[src/rtl/dmem_arbiter_if.sv]
// Bundle of CPU, debug-stream and memory signals around the data-memory arbiter.
// slave is the arbiter's view; master is the surrounding pipeline/debug/memory.
interface dmem_arbiter_if #(
  parameter int unsigned AW = 8,
  parameter int unsigned DW = 16
);
  logic          cpu_re;
  logic          cpu_we;
  logic [AW-1:0] cpu_addr;
  logic [DW-1:0] cpu_wdata;
  logic [DW-1:0] cpu_rdata;
  logic          cpu_stall;
  logic          dbg_start;
  logic          dbg_dir;
  logic [AW-1:0] dbg_base;
  logic [AW-1:0] dbg_len;
  logic [DW-1:0] dbg_wdata;
  logic          dbg_wvalid;
  logic          dbg_wready;
  logic [DW-1:0] dbg_rdata;
  logic          dbg_rvalid;
  logic          dbg_busy;
  logic          dbg_done;
  logic [AW-1:0] mem_address;
  logic          mem_we;
  logic [DW-1:0] mem_data;
  logic [DW-1:0] mem_q;

  modport slave (
    input  cpu_re, cpu_we, cpu_addr, cpu_wdata,
    input  dbg_start, dbg_dir, dbg_base, dbg_len, dbg_wdata, dbg_wvalid,
    input  mem_q,
    output cpu_rdata, cpu_stall,
    output dbg_wready, dbg_rdata, dbg_rvalid, dbg_busy, dbg_done,
    output mem_address, mem_we, mem_data
  );

  modport master (
    output cpu_re, cpu_we, cpu_addr, cpu_wdata,
    output dbg_start, dbg_dir, dbg_base, dbg_len, dbg_wdata, dbg_wvalid,
    output mem_q,
    input  cpu_rdata, cpu_stall,
    input  dbg_wready, dbg_rdata, dbg_rvalid, dbg_busy, dbg_done,
    input  mem_address, mem_we, mem_data
  );
endinterface

[src/rtl/dmem_arbiter.sv]
// Data-memory arbiter: CPU has priority, the debug fill/dump channel gets a
// forced slot after STARVE_LIMIT consecutive denials.
module dmem_arbiter #(
  parameter int unsigned AW           = 8,
  parameter int unsigned DW           = 16,
  parameter int unsigned STARVE_LIMIT = 4
) (
  input  logic           clock,
  input  logic           reset,
  dmem_arbiter_if.slave  bus
);
  localparam int unsigned SW = $clog2(STARVE_LIMIT + 1);

  typedef enum logic [1:0] {IDLE, FILL, DUMP, DONE} state_t;

  state_t        state;
  state_t        state_n;
  logic [AW-1:0] ptr;
  logic [AW-1:0] cnt;
  logic [SW-1:0] starve;
  logic [DW-1:0] rdata_q;
  logic          rvalid_q;
  logic          done_q;
  logic          busy_q;
  logic          cpu_req;
  logic          dbg_pend;
  logic          starve_force;
  logic          dbg_grant;

  // State register
  always_ff @(posedge clock) begin
    if (reset) state <= IDLE;
    else       state <= state_n;
  end

  // Next-state logic; dbg_start only matters in IDLE
  always_comb begin
    state_n = state;
    case (state)
      IDLE:       if (bus.dbg_start) state_n = bus.dbg_dir ? FILL : DUMP;
      FILL, DUMP: if (dbg_grant && (cnt == '0)) state_n = DONE;
      DONE:       state_n = IDLE;
      default:    state_n = IDLE;
    endcase
  end

  // Arbitration and memory mux
  always_comb begin
    cpu_req         = bus.cpu_re | bus.cpu_we;
    dbg_pend        = (state == DUMP) | ((state == FILL) & bus.dbg_wvalid);
    starve_force    = dbg_pend & (starve == SW'(STARVE_LIMIT));
    dbg_grant       = dbg_pend & (~cpu_req | starve_force);
    bus.cpu_stall   = cpu_req & dbg_grant;
    bus.dbg_wready  = dbg_grant & (state == FILL);
    bus.cpu_rdata   = bus.mem_q;
    bus.mem_address = bus.cpu_addr;
    bus.mem_we      = bus.cpu_we & ~reset;
    bus.mem_data    = bus.cpu_wdata;
    if (dbg_grant) begin
      bus.mem_address = ptr;
      bus.mem_we      = (state == FILL) & ~reset;
      bus.mem_data    = bus.dbg_wdata;
    end
  end

  // Transfer pointer/count, starve counter and registered stream outputs
  always_ff @(posedge clock) begin
    if (reset) begin
      ptr      <= '0;
      cnt      <= '0;
      starve   <= '0;
      rdata_q  <= '0;
      rvalid_q <= 1'b0;
      done_q   <= 1'b0;
      busy_q   <= 1'b0;
    end else begin
      rvalid_q <= dbg_grant & (state == DUMP);
      if (dbg_grant && (state == DUMP)) rdata_q <= bus.mem_q;
      done_q <= (state_n == DONE);
      busy_q <= (state_n != IDLE);
      if ((state == IDLE) && bus.dbg_start) begin
        ptr <= bus.dbg_base;
        cnt <= bus.dbg_len;
      end else if (dbg_grant) begin
        ptr <= ptr + AW'(1);
        if (cnt != '0) cnt <= cnt - AW'(1);
      end
      // A gap in the fill stream leaves dbg_pend low, so the count holds
      if (((state != FILL) && (state != DUMP)) || dbg_grant)
        starve <= '0;
      else if (dbg_pend && (starve != SW'(STARVE_LIMIT)))
        starve <= starve + SW'(1);
    end
  end

  assign bus.dbg_rdata  = rdata_q;
  assign bus.dbg_rvalid = rvalid_q;
  assign bus.dbg_done   = done_q;
  assign bus.dbg_busy   = busy_q;
endmodule

[src/flat_wrapper.sv]
// flat-port wrapper written by rule: the top's interface ports become plain ports
module dmem_arbiter_flat 
#(
  parameter int unsigned AW           = 8,
  parameter int unsigned DW           = 16,
  parameter int unsigned STARVE_LIMIT = 4
)
  (clock, reset, bus_cpu_re, bus_cpu_we, bus_cpu_addr, bus_cpu_wdata, bus_dbg_start, bus_dbg_dir, bus_dbg_base, bus_dbg_len, bus_dbg_wdata, bus_dbg_wvalid, bus_mem_q, bus_cpu_rdata, bus_cpu_stall, bus_dbg_wready, bus_dbg_rdata, bus_dbg_rvalid, bus_dbg_busy, bus_dbg_done, bus_mem_address, bus_mem_we, bus_mem_data);
  dmem_arbiter_if #(.AW(AW), .DW(DW)) bus_i ();
  input  logic clock;
  input  logic reset;
  input wire logic [$bits(bus_i.cpu_re)-1:0] bus_cpu_re;
  input wire logic [$bits(bus_i.cpu_we)-1:0] bus_cpu_we;
  input wire logic [$bits(bus_i.cpu_addr)-1:0] bus_cpu_addr;
  input wire logic [$bits(bus_i.cpu_wdata)-1:0] bus_cpu_wdata;
  input wire logic [$bits(bus_i.dbg_start)-1:0] bus_dbg_start;
  input wire logic [$bits(bus_i.dbg_dir)-1:0] bus_dbg_dir;
  input wire logic [$bits(bus_i.dbg_base)-1:0] bus_dbg_base;
  input wire logic [$bits(bus_i.dbg_len)-1:0] bus_dbg_len;
  input wire logic [$bits(bus_i.dbg_wdata)-1:0] bus_dbg_wdata;
  input wire logic [$bits(bus_i.dbg_wvalid)-1:0] bus_dbg_wvalid;
  input wire logic [$bits(bus_i.mem_q)-1:0] bus_mem_q;
  output wire logic [$bits(bus_i.cpu_rdata)-1:0] bus_cpu_rdata;
  output wire logic [$bits(bus_i.cpu_stall)-1:0] bus_cpu_stall;
  output wire logic [$bits(bus_i.dbg_wready)-1:0] bus_dbg_wready;
  output wire logic [$bits(bus_i.dbg_rdata)-1:0] bus_dbg_rdata;
  output wire logic [$bits(bus_i.dbg_rvalid)-1:0] bus_dbg_rvalid;
  output wire logic [$bits(bus_i.dbg_busy)-1:0] bus_dbg_busy;
  output wire logic [$bits(bus_i.dbg_done)-1:0] bus_dbg_done;
  output wire logic [$bits(bus_i.mem_address)-1:0] bus_mem_address;
  output wire logic [$bits(bus_i.mem_we)-1:0] bus_mem_we;
  output wire logic [$bits(bus_i.mem_data)-1:0] bus_mem_data;
  assign bus_i.cpu_re = bus_cpu_re;
  assign bus_i.cpu_we = bus_cpu_we;
  assign bus_i.cpu_addr = bus_cpu_addr;
  assign bus_i.cpu_wdata = bus_cpu_wdata;
  assign bus_i.dbg_start = bus_dbg_start;
  assign bus_i.dbg_dir = bus_dbg_dir;
  assign bus_i.dbg_base = bus_dbg_base;
  assign bus_i.dbg_len = bus_dbg_len;
  assign bus_i.dbg_wdata = bus_dbg_wdata;
  assign bus_i.dbg_wvalid = bus_dbg_wvalid;
  assign bus_i.mem_q = bus_mem_q;
  assign bus_cpu_rdata = bus_i.cpu_rdata;
  assign bus_cpu_stall = bus_i.cpu_stall;
  assign bus_dbg_wready = bus_i.dbg_wready;
  assign bus_dbg_rdata = bus_i.dbg_rdata;
  assign bus_dbg_rvalid = bus_i.dbg_rvalid;
  assign bus_dbg_busy = bus_i.dbg_busy;
  assign bus_dbg_done = bus_i.dbg_done;
  assign bus_mem_address = bus_i.mem_address;
  assign bus_mem_we = bus_i.mem_we;
  assign bus_mem_data = bus_i.mem_data;
  dmem_arbiter #(.AW(AW), .DW(DW), .STARVE_LIMIT(STARVE_LIMIT)) u_core (.clock(clock), .reset(reset), .bus(bus_i));
endmodule
[config.mk]
export PLATFORM = asap7
export DESIGN_NAME = dmem_arbiter_flat
export DESIGN_NICKNAME = d
export VERILOG_FILES = /design/src/rtl/dmem_arbiter_if.sv /design/src/rtl/dmem_arbiter.sv /design/src/flat_wrapper.sv
export SDC_FILE = /design/constraint.sdc
export NUM_CORES = 1
export LEC_CHECK = 0
export BUFFER_PORTS_ARGS = -buffer_cell BUFx2_ASAP7_75t_R
export CAP_MARGIN = 25
export CORE_MARGIN = 2
export CORE_UTILIZATION = 45
export CORNER = BC
export DETAILED_ROUTE_END_ITERATION = 10
export GPL_TIMING_DRIVEN = 0
export PLACE_DENSITY = 0.78
export SETUP_SLACK_MARGIN = 10.0
export SYNTH_ARGS = -nofsm -noshare
export SYNTH_HDL_FRONTEND = slang
export SYNTH_SLANG_ARGS = --single-unit
[constraint.sdc]
# times in ps, capacitances in fF
create_clock -name clock -period 250 [get_ports clock]
set_input_delay 25 -clock clock [delete_from_list [all_inputs] [get_ports clock]]
set_output_delay 25 -clock clock [all_outputs]
set_load 5 [all_outputs]
==> results.json, run 1 <==
{
  "clock_sinks": 40,
  "final.setup.worst_slack_ps": -0.0622,
  "antenna_cells_inserted": 0,
  "grt-ovfl-total": 0,
  "drt_wl_total_um": 1170,
  "regToRegSetupSlack_ps": 28,
  "hold-path-cell-count": 2,
  "clkTransAtPathRegs_ps": 30,
  "actual_transition_at_the_worst_max_transition_pin_ps": 51.1,
  "violations_in_the_final_reports": "setup timing",
  "rr_startpoint": "u_core.state[0]",
  "worstSetupStartpointType": "flop",
  "area_delta_synth_final_pct": 48.6,
  "start_util": 0.466,
  "power-per-cell-area_mw_per_mm2": 13800,
  "routedWlPerCell_um": 2.10,
  "critical_path_required_ps": 225,
  "peakVddDrop_v": 0.00389,
  "syn-cell-area_um2": 37.4,
  "floorplan.die.height_um": 13.1,
  "ant_nets": 0,
  "setup.worst_path.class": "reg2out",
  "grt_first_pass_wirelength_um": 1800,
  "avgViaCountPerCell": 6.43,
  "cts-buffers-inserted": 5,
  "worst_r2r_path_depth": 10,
  "leakagePower_nw": 39.8,
  "first_iter_violations": 61,
  "x_dimension_of_the_die_um": 13.1,
  "postSynth.asyncResetShare": 0,
  "critPathSlowestCell": "DFFHQNx2_ASAP7_75t_R",
  "worst_case_clock_buffer_depth": 2,
  "worst_hold_startpoint": "bus_mem_q[10]",
  "outcome": "finished with violations",
  "total_power_mw": 0.767,
  "timing.critical_path.fanout_max": 5,
  "yosys_most_used_dff": "DFFHQNx1_ASAP7_75t_R",
  "design.final.nets": 569,
  "syn-mean-instance-area_um2": 0.118,
  "synth_seq_cells": 40,
  "cts_tree": "done",
  "floorplan.die_area_um2": 172,
  "fillerInstances": 436,
  "critical_path.endpoint_type": "output pin",
  "place.port_buffers": 140,
  "clock_skew_ps": 3.93,
  "h_tree_level_count": 2,
  "crit-reg2reg-capture": "u_core.cnt[0]",
  "synth.yosys.warnings": 1,
  "finalCriticalPeriod_ps": 250,
  "setup_repair_after_global_routing_missed_its_margin": "yes",
  "max-slew-margin-rel": 0.840,
  "hold_end": "u_core.bus.dbg_rdata[10]",
  "final_min_period_over_clock_period": 1.00,
  "drt_pass1_iterations": 2,
  "maxCapViolCount": 0,
  "synth_fp_nets": 395,
  "timing.critical_path.mode_cell": "BUFx6f_ASAP7_75t_R",
  "yosysSeqAreaShare": 0.312,
  "finalSetupViolCount": 1,
  "postSynthCellCount": 316,
  "postLayoutCoreUtil": 0.692,
  "first_global_vias": 3394,
  "hold_path_class": "in2reg",
  "yosys.cell_types.count": 34,
  "crit_path_cell_trace": "INVx3 -> AND3x1 -> BUFx3 -> OA21x2 -> BUFx6f -> BUFx6f -> AND2x2 -> AO21x2 -> BUFx6f",
  "setup-tns-final_ps": -0.0622,
  "post-dp-hpwl_um": 900,
  "grt_start_max_net_pins": 14,
  "design.core.area_um2": 80.4,
  "clock_root_buffer": "BUFx2_ASAP7_75t_R",
  "drc": 0,
  "drive_above_1_share": 0.666,
  "gp_routability_congestion": 0.563,
  "clk_latency_ps": 41,
  "max_freq_ghz": 4.00,
  "final_hold_viol_count": 0,
  "finalMaxSlewViolations": 0,
  "i_o_pin_cnt": 141,
  "slowest_delay_ps": 52,
  "detailroute.via_count": 3583,
  "arrival_ps": 225,
  "groute.usage.overall": 0.0792,
  "rows": 33
}
==> what timing repair did <==
action	in CTS	in global routing
setup buffers	18	4
hold buffers	1	1
pin swaps	4	7
cloned	2	1
resized for setup	51	23
setup endpoints to repair	26	26
endpoints found under the hold margin	1	1
==> kinds of logic (layout without fill, tap and decap cells) <==
group | count (synthesis) | count (layout) | share of synthesized area
XOR/XNOR | 6 | 6 | 0.0257
flip-flops | 40 | 40 | 0.312
AND/OR/NAND/NOR | 83 | 83 | 0.205
AO/OA/AOI/OAI | 113 | 113 | 0.323
buffers and inverters | 74 | 249 | 0.135
==> cell usage in the layout (no fill, tap or decap), types with 2 or more instances in the layout <==
cell,instances
BUFx2_ASAP7_75t_R,154
DFFHQNx1_ASAP7_75t_R,39
AO21x1_ASAP7_75t_R,35
INVx1_ASAP7_75t_R,34
BUFx3_ASAP7_75t_R,30
OA211x2_ASAP7_75t_R,26
AND2x2_ASAP7_75t_R,23
BUFx6f_ASAP7_75t_R,21
OA21x2_ASAP7_75t_R,19
AND3x1_ASAP7_75t_R,11
AND2x4_ASAP7_75t_R,10
AO21x2_ASAP7_75t_R,10
OR3x1_ASAP7_75t_R,8
OAI21x1_ASAP7_75t_R,7
NAND2x2_ASAP7_75t_R,7
NOR2x1_ASAP7_75t_R,6
XNOR2x2_ASAP7_75t_R,5
AO32x1_ASAP7_75t_R,4
NAND2x1_ASAP7_75t_R,4
AOI211x1_ASAP7_75t_R,4
BUFx12f_ASAP7_75t_R,3
BUFx4f_ASAP7_75t_R,3
OR2x2_ASAP7_75t_R,3
AO22x1_ASAP7_75t_R,3
INVx3_ASAP7_75t_R,2
AOI21x1_ASAP7_75t_R,2
AND5x1_ASAP7_75t_R,2
OR3x2_ASAP7_75t_R,2
AND4x2_ASAP7_75t_R,2
OA22x2_ASAP7_75t_R,2
AND4x1_ASAP7_75t_R,2
==> how the worst max path moves through the flow <==
stage,start,end,slack (ps),cells past startpoint
finish,u_core.state[0],bus_mem_data[0],-0.06,9
global route,u_core.state[0],bus_mem_data[0],-8,9
CTS,u_core.state[0],bus_mem_data[6],3,9
floorplan,u_core.state[0],bus_mem_data[10],44,7
detailed placement,u_core.state[0],bus_mem_data[2],20,8
global placement,u_core.state[0],bus_mem_data[5],22,8
==> cells in the mapped netlist (3+ instances only) <==
| library cell | number | area [um^2] |
|---|---|---|
| OR2x2_ASAP7_75t_R | 3 | 0.262 |
| AO21x2_ASAP7_75t_R | 10 | 1.02 |
| DFFHQNx1_ASAP7_75t_R | 40 | 11.7 |
| BUFx3_ASAP7_75t_R | 3 | 0.262 |
| AO22x1_ASAP7_75t_R | 3 | 0.394 |
| AND2x2_ASAP7_75t_R | 32 | 2.80 |
| OA211x2_ASAP7_75t_R | 26 | 3.03 |
| AOI211x1_ASAP7_75t_R | 4 | 0.700 |
| NOR2x1_ASAP7_75t_R | 7 | 0.612 |
| NAND2x1_ASAP7_75t_R | 10 | 0.875 |
| AND3x1_ASAP7_75t_R | 11 | 0.962 |
| INVx1_ASAP7_75t_R | 34 | 1.49 |
| BUFx6f_ASAP7_75t_R | 7 | 1.02 |
| BUFx2_ASAP7_75t_R | 27 | 1.97 |
| OR3x1_ASAP7_75t_R | 8 | 0.700 |
| AO32x1_ASAP7_75t_R | 4 | 0.467 |
| OAI21x1_ASAP7_75t_R | 7 | 0.816 |
| XNOR2x2_ASAP7_75t_R | 5 | 0.802 |
| OA21x2_ASAP7_75t_R | 19 | 1.94 |
| AO21x1_ASAP7_75t_R | 35 | 3.06 |
==> through the flow <==
step | hold slack, ps | setup slack [ps] | cells | area, um^2
3_5_place_dp | 43.5 | 19.8 | 522 | 49.6
4_1_cts | 2.18 | 3.02 | 551 | 53.9
3_3_place_gp | 42.9 | 21.5 | 522 | 49.6
2_1_floorplan | 31.0 | 44.0 | 316 | 37.4
5_1_grt | 0.159 | -7.99 | 557 | 55.6
6_report | 2.73 | -0.0622 | 557 | 55.6
==> routing by layer <==
metal / vias to the layer above / GRT usage / wire, um
M3: 279 / 0.134 / 476
M5: 2 / 0.0258 / 59
M7: - / 0 / 0
M2: 1830 / 0.170 / 445
M4: 52 / 0.0619 / 189
M1: 1418 / - / -
M6: 2 / 0 / 0
==> power breakdown <==
| group | switching (mW) | total (mW) | internal [mW] |
|---|---|---|---|
| Clock | 0.0875 | 0.197 | 0.110 |
| Sequential | 0.0158 | 0.279 | 0.263 |
| Combinational | 0.136 | 0.291 | 0.155 |
==> cell type report <==
type / instances / area, um^2 / area share
multi-input combinational: 202 / 21.7 / 0.389
clock inverter: 1 / 0.0729 / 0.00131
clock buffer: 7 / 1.04 / 0.0186
inverter: 35 / 1.56 / 0.0281
tap: 66 / 1.92 / 0.0346
timing repair buffer: 167 / 13.7 / 0.247
sequential: 40 / 11.7 / 0.210
buffer: 39 / 3.97 / 0.0713
==> flip-flops by register name, indices dropped and copies added (netlist names) <==
register	flops
u_core.bus.dbg_done	1
u_core.ptr	8
u_core.cnt	8
u_core.starve	3
u_core.state	2
u_core.bus.dbg_rdata	16
u_core.bus.dbg_rvalid	1
u_core.bus.dbg_busy	1
==> critical path, delay by kind of cell (launching register included) <==
| family | cells | cell delay, ps |
|---|---|---|
| flops | 1 | 52 |
| compound gates | 2 | 32 |
| simple gates | 2 | 32 |
| buf+inv | 5 | 66 |
(Power assumes the default switching activity.)
==> run 2, diff against run 1 <==
--- a/config.mk
+++ b/config.mk
@@ -17,3 +17,4 @@
 export SYNTH_ARGS = -nofsm -noshare
 export SYNTH_HDL_FRONTEND = slang
 export SYNTH_SLANG_ARGS = --single-unit
+export TNS_END_PERCENT = 20
==> run 2 against run 1 <==
The flow still finishes with violations (setup timing); critical path depth is the same; via count shrank 1.2%; global-route usage shrank 0.078 points; flip-flop and latch count is the same; die area is the same; final cell count shrank 1.4%; power shrank 1.3%; clock skew shrank 0.080 ps; wire length shrank 2.0%; critical endpoint is now bus_mem_data[4]; largest power group unchanged.
==> results.json, run 2 (synthesis gave the netlist of run 1 again) <==
{
  "actual_transition_at_the_worst_max_transition_pin_ps": 49.8,
  "max_freq_ghz": 4.00,
  "avgViaCountPerCell": 6.45,
  "drt_pass1_iterations": 4,
  "critical_path.endpoint_type": "output pin",
  "slowest_delay_ps": 52,
  "clock_sinks": 40,
  "final_hold_viol_count": 0,
  "first_global_vias": 3363,
  "cts-buffers-inserted": 5,
  "endpoint": "bus_mem_data[4]",
  "clock_skew_ps": 3.85,
  "violations_in_the_final_reports": "setup timing",
  "outcome": "finished with violations",
  "clk_latency_ps": 41,
  "route.m3.wl_um": 458,
  "m2_length_um": 447,
  "wl_m4_um": 182,
  "setup_repair_after_global_routing_missed_its_margin": "yes",
  "floorplan.die.height_um": 13.1,
  "most-common-layout-cells": "BUFx2_ASAP7_75t_R, DFFHQNx1_ASAP7_75t_R, AO21x1_ASAP7_75t_R, INVx1_ASAP7_75t_R",
  "layout.cells.most_common": "BUFx2_ASAP7_75t_R",
  "worst_case_clock_buffer_depth": 2,
  "rows": 33,
  "gp_routability_congestion": 0.563,
  "clock_root_buffer": "BUFx2_ASAP7_75t_R",
  "max-slew-margin-rel": 0.844,
  "crit-reg2reg-capture": "u_core.cnt[0]",
  "peakVddDrop_v": 0.00384,
  "max_ffs_per_register": 16,
  "i_o_pin_cnt": 141,
  "design.core.area_um2": 80.4,
  "final.setup.worst_slack_ps": -0.0331,
  "crit_path_cell_trace": "INVx3 -> AND3x1 -> BUFx3 -> OA21x2 -> BUFx6f -> BUFx6f -> AND2x2 -> AO21x2 -> BUFx6f",
  "timing.critical_path.fanout_max": 5,
  "cp.buffers_inverters": 5,
  "finalCriticalPeriod_ps": 250,
  "finalSetupViolCount": 1,
  "grt_first_pass_wirelength_um": 1780,
  "post-dp-hpwl_um": 900,
  "drive_above_1_share": 0.646,
  "total_power_mw": 0.758,
  "h_tree_level_count": 2,
  "drt_wl_total_um": 1150,
  "critPathSlowestCell": "DFFHQNx2_ASAP7_75t_R",
  "start_util": 0.466,
  "setup.worst_path.class": "reg2out",
  "worstSetupStartpointType": "flop",
  "hold_path_class": "in2reg",
  "drc": 0,
  "routedWlPerCell_um": 2.09,
  "groute.usage.overall": 0.0784,
  "x_dimension_of_the_die_um": 13.1,
  "area_delta_synth_final_pct": 44.0,
  "place.port_buffers": 140,
  "ant_nets": 0,
  "top_signal_layer_used": "M6",
  "finish.cell_count_without_fillers": 549,
  "grt-ovfl-total": 0,
  "timing.critical_path.mode_cell": "BUFx6f_ASAP7_75t_R",
  "detailroute.via_count": 3541,
  "final_min_period_over_clock_period": 1.00,
  "dpl.cell_count": 522,
  "design.final.nets": 561,
  "maxCapViolCount": 0,
  "regToRegSetupSlack_ps": 29,
  "cts_tree": "done",
  "rr_startpoint": "u_core.state[0]",
  "arrival_ps": 225,
  "worst-path-stages": 9,
  "finalMaxSlewViolations": 0,
  "grt_start_max_net_pins": 14,
  "crit_family": "buffers and inverters",
  "launching_instance_or_port_of_the_critical_path": "u_core.state[0]",
  "floorplan.die_area_um2": 172,
  "antenna_cells_inserted": 0,
  "worst_r2r_path_depth": 10,
  "power-per-cell-area_mw_per_mm2": 14100,
  "clkTransAtPathRegs_ps": 30,
  "leakagePower_nw": 37.6,
  "first_iter_violations": 70,
  "critical_path_required_ps": 225
}
-- run 2: changes by cell type in the layout (fill, tap and decap cells not counted) --
cell,change
AND2x2_ASAP7_75t_R,+3
NOR2x1_ASAP7_75t_R,+1
NOR2x2_ASAP7_75t_R,-1
BUFx4f_ASAP7_75t_R,-1
BUFx6f_ASAP7_75t_R,-1
BUFx3_ASAP7_75t_R,-4
NAND2x2_ASAP7_75t_R,-6
NAND2x1_ASAP7_75t_R,+6
BUFx12f_ASAP7_75t_R,-2
AND2x4_ASAP7_75t_R,-3
-- run 2: worst min-delay path by stage --
stage	startpoint	to	slack, ps	cells after the start
final	bus_mem_q[10]	u_core.bus.dbg_rdata[10]	2	2
after CTS	bus_mem_q[1]	u_core.bus.dbg_rdata[1]	2	2
after detailed placement	bus_dbg_base[4]	u_core.ptr[4]	44	2
after global routing	bus_mem_q[6]	u_core.bus.dbg_rdata[6]	0.2	2
after floorplan	bus_dbg_base[4]	u_core.ptr[4]	31	1
after global placement	bus_dbg_base[4]	u_core.ptr[4]	43	2
-- run 2: layout make-up --
cell class                 instances  area [um^2]
clock inverter                     1       0.0729
timing repair buffer             159         12.9
inverter                          35         1.56
multi-input combinational        202         21.1
fill                             451         26.5
tap                               66         1.92
buffer                            39         3.67
clock buffer                       7         1.04
sequential                        40         11.7
-- run 2: metrics by stage --
step                       util  worst slack [ps]  setup TNS (ps)  cell area (um^2)  hold slack [ps]
after detailed placement  0.617              19.8               0              49.6             43.5
final                     0.671           -0.0331         -0.0331              53.9             2.41
after global placement    0.617              21.5               0              49.6             42.9
after floorplan               -              44.0               0              37.4             31.0
after CTS                 0.665              3.02               0              53.4             2.18
after global routing      0.671             -7.43            -105              53.9            0.159
-- run 2: repair_timing --
action                                  in CTS  in global routing
setup buffers                               16                  0
gates resized for setup                     45                 11
pin swaps                                    4                  4
endpoints found under the setup margin      26                 26
gates cloned                                 1                  0
hold endpoints to repair                     1                  1
hold buffers                                 1                  1
-- run 2: power by group --
part | switching [mW] | total [mW] | internal, mW
sequential | 0.0156 | 0.279 | 0.263
clock | 0.0874 | 0.197 | 0.110
combinational | 0.133 | 0.282 | 0.149
total | 0.236 | 0.758 | 0.522
-- run 2: layer usage --
| metal | global-route usage | vias up |
|---|---|---|
| M2 | 0.170 | 1832 |
| M3 | 0.132 | 249 |
| M4 | 0.0598 | 56 |
| M7 | 0 | - |
| M6 | 0 | 0 |
| M1 | - | 1402 |
| M5 | 0.0258 | 2 |
-- run 2: worst register-to-register path, stage delays in order (launching register included) --
cell and delay (ps):
DFFHQNx2_ASAP7_75t_R 52, INVx3_ASAP7_75t_R 8, AND3x1_ASAP7_75t_R 17, BUFx3_ASAP7_75t_R 15
OA21x2_ASAP7_75t_R 19, BUFx6f_ASAP7_75t_R 15, BUFx6f_ASAP7_75t_R 13, BUFx3_ASAP7_75t_R 13
BUFx3_ASAP7_75t_R 16, AND5x1_ASAP7_75t_R 31, OR3x2_ASAP7_75t_R 13
==> run 3, diff against run 2 <==
--- a/config.mk
+++ b/config.mk
@@ -8,11 +8,12 @@
 export BUFFER_PORTS_ARGS = -buffer_cell BUFx2_ASAP7_75t_R
 export CAP_MARGIN = 25
 export CORE_MARGIN = 2
-export CORE_UTILIZATION = 45
+export CORE_UTILIZATION = 49
 export CORNER = BC
+export CTS_BUF_LIST = BUFx2_ASAP7_75t_R
 export DETAILED_ROUTE_END_ITERATION = 10
 export GPL_TIMING_DRIVEN = 0
-export PLACE_DENSITY = 0.78
+export PLACE_DENSITY = 0.83
 export SETUP_SLACK_MARGIN = 10.0
 export SYNTH_ARGS = -nofsm -noshare
 export SYNTH_HDL_FRONTEND = slang
==> run 3 against run 2 <==
The run now ends clean; non-clock buffer count is 1 lower; worst hold slack better by 1.1 ps; critical path type unchanged; critical endpoint unchanged; final cell count is 0.91% lower; clock power is 40% lower.
==> results.json, run 3 (synthesis gave the netlist of run 1 again) <==
{
  "outcome": "complete, no violations",
  "cts-buffers-inserted": 5,
  "final_area_um2": 52.7,
  "finalMaxSlewViolations": 0,
  "grt_first_pass_wirelength_um": 1740,
  "first_iter_violations": 91,
  "hold_path_class": "in2reg",
  "final_hold_viol_count": 0,
  "clock_skew_ps": 3.47,
  "power-per-cell-area_mw_per_mm2": 12900,
  "clkTransAtPathRegs_ps": 28,
  "drt_wl_total_um": 1160,
  "i_o_pin_cnt": 141,
  "clock_sinks": 40,
  "grt_start_max_net_pins": 12,
  "max_freq_ghz": 4.00,
  "post-dp-hpwl_um": 903,
  "groute.usage.overall": 0.0824,
  "dpl.cell_count": 518,
  "gp_routability_congestion": 0.550,
  "cts_tree": "done",
  "worst_case_clock_buffer_depth": 2,
  "avgViaCountPerCell": 6.66,
  "x_dimension_of_the_die_um": 12.7,
  "floorplan.die.height_um": 12.7,
  "leakagePower_nw": 36.4,
  "finish.cell_count_without_fillers": 544,
  "max-slew-margin-rel": 0.844,
  "design.final.nets": 560,
  "max_ffs_per_register": 16,
  "maxCapViolCount": 0,
  "antenna_cells_inserted": 0,
  "crit_path_cell_trace": "INVx3 -> AND3x1 -> BUFx3 -> OA21x2 -> BUFx6f -> BUFx6f -> AND2x2 -> AO21x2 -> BUFx6f",
  "setup.worst_path.class": "reg2out",
  "layout.cells.most_common": "BUFx2_ASAP7_75t_R",
  "finalCriticalPeriod_ps": 250,
  "routedWlPerCell_um": 2.12,
  "grt-ovfl-total": 0,
  "floorplan.die_area_um2": 162,
  "drt_pass1_iterations": 4,
  "drive_above_1_share": 0.647,
  "timing.critical_path.mode_cell": "BUFx6f_ASAP7_75t_R",
  "critical_path_required_ps": 225,
  "first_global_vias": 3387,
  "finalSetupViolCount": 0,
  "total_power_mw": 0.677,
  "area_delta_synth_final_pct": 40.8,
  "setup_repair_after_global_routing_missed_its_margin": "yes",
  "timing.critical_path.fanout_max": 5,
  "clk_latency_ps": 39,
  "design.core.area_um2": 72.3,
  "postLayoutCoreUtil": 0.729,
  "actual_transition_at_the_worst_max_transition_pin_ps": 50.0,
  "most-common-layout-cells": "BUFx2_ASAP7_75t_R, DFFHQNx1_ASAP7_75t_R, AO21x1_ASAP7_75t_R, INVx1_ASAP7_75t_R, AND2x2_ASAP7_75t_R",
  "regToRegSetupSlack_ps": 52,
  "hold-worst-slack_ps": 3.52,
  "drc": 0,
  "start_util": 0.518,
  "ant_nets": 0,
  "detailroute.via_count": 3625,
  "arrival_ps": 225,
  "final_min_period_over_clock_period": 1.00,
  "slowest_delay_ps": 52,
  "rows": 31,
  "clock_root_buffer": "BUFx2_ASAP7_75t_R",
  "critical_path.endpoint_type": "output pin",
  "peakVddDrop_v": 0.00349,
  "placedInstanceArea_um2": 49.4,
  "place.port_buffers": 140,
  "worstSetupStartpointType": "flop",
  "h_tree_level_count": 2,
  "critPathSlowestCell": "DFFHQNx2_ASAP7_75t_R"
}
run 3: report_power, final:
| group | switching (mW) | internal (mW) | leakage [nW] |
|---|---|---|---|
| logic | 0.133 | 0.148 | 29.5 |
| clock network | 0.0790 | 0.0386 | 0.337 |
| registers | 0.0157 | 0.263 | 6.58 |
| total | 0.228 | 0.449 | 36.4 |
run 3: metal layers:
layer  wire length (um)  up-vias  track usage
M6                    0        0            0
M5                   80        0       0.0338
M7                    0        -            0
M4                  140       67       0.0342
M2                  442     1859        0.182
M3                  491      299        0.153
M1                    -     1400            -
run 3: path summary, 6_finish.rpt:
check / startpoint / end / depth (start not counted)
worst max-delay path: u_core.state[0] / bus_mem_data[4] / 9
worst min register to register: u_core.cnt[3] / u_core.cnt[3] / 2
worst min-delay path: bus_mem_q[2] / u_core.bus.dbg_rdata[2] / 2
worst max register to register: u_core.state[0] / u_core.cnt[0] / 8
run 3: worst max-delay path, delay by kind of cell, from the launching register on:
kind	cells	cell delay, ps
buffers and inverters	5	65
flip-flops	1	52
AO/OA/AOI/OAI	2	32
AND/OR/NAND/NOR	2	32
run 3: final cells by class:
type | count | area, um^2
sequential | 40 | 11.7
clock buffer | 7 | 0.510
multi-input combinational | 202 | 20.7
buffer | 39 | 3.56
tap | 62 | 1.81
inverter | 35 | 1.57
clock inverter | 1 | 0.0583
fill | 386 | 19.6
timing repair buffer | 158 | 12.8
run 3: through the flow:
step	setup slack, ps	TNS (ps)
3_3_place_gp	21.6	0
6_report	0.0941	0
2_1_floorplan	44.0	0
3_5_place_dp	19.4	0
4_1_cts	4.98	0
5_1_grt	-6.43	-84.0
run 3: what timing repair did:
action | 4_1_cts | 5_1_grt
endpoints found under the setup margin | 26 | 26
hold buffers | 1 | 0
gates cloned | 1 | 0
pin swaps | 4 | 1
endpoints found under the hold margin | 1 | 0
setup buffers | 15 | 1
gates resized for setup | 41 | 8
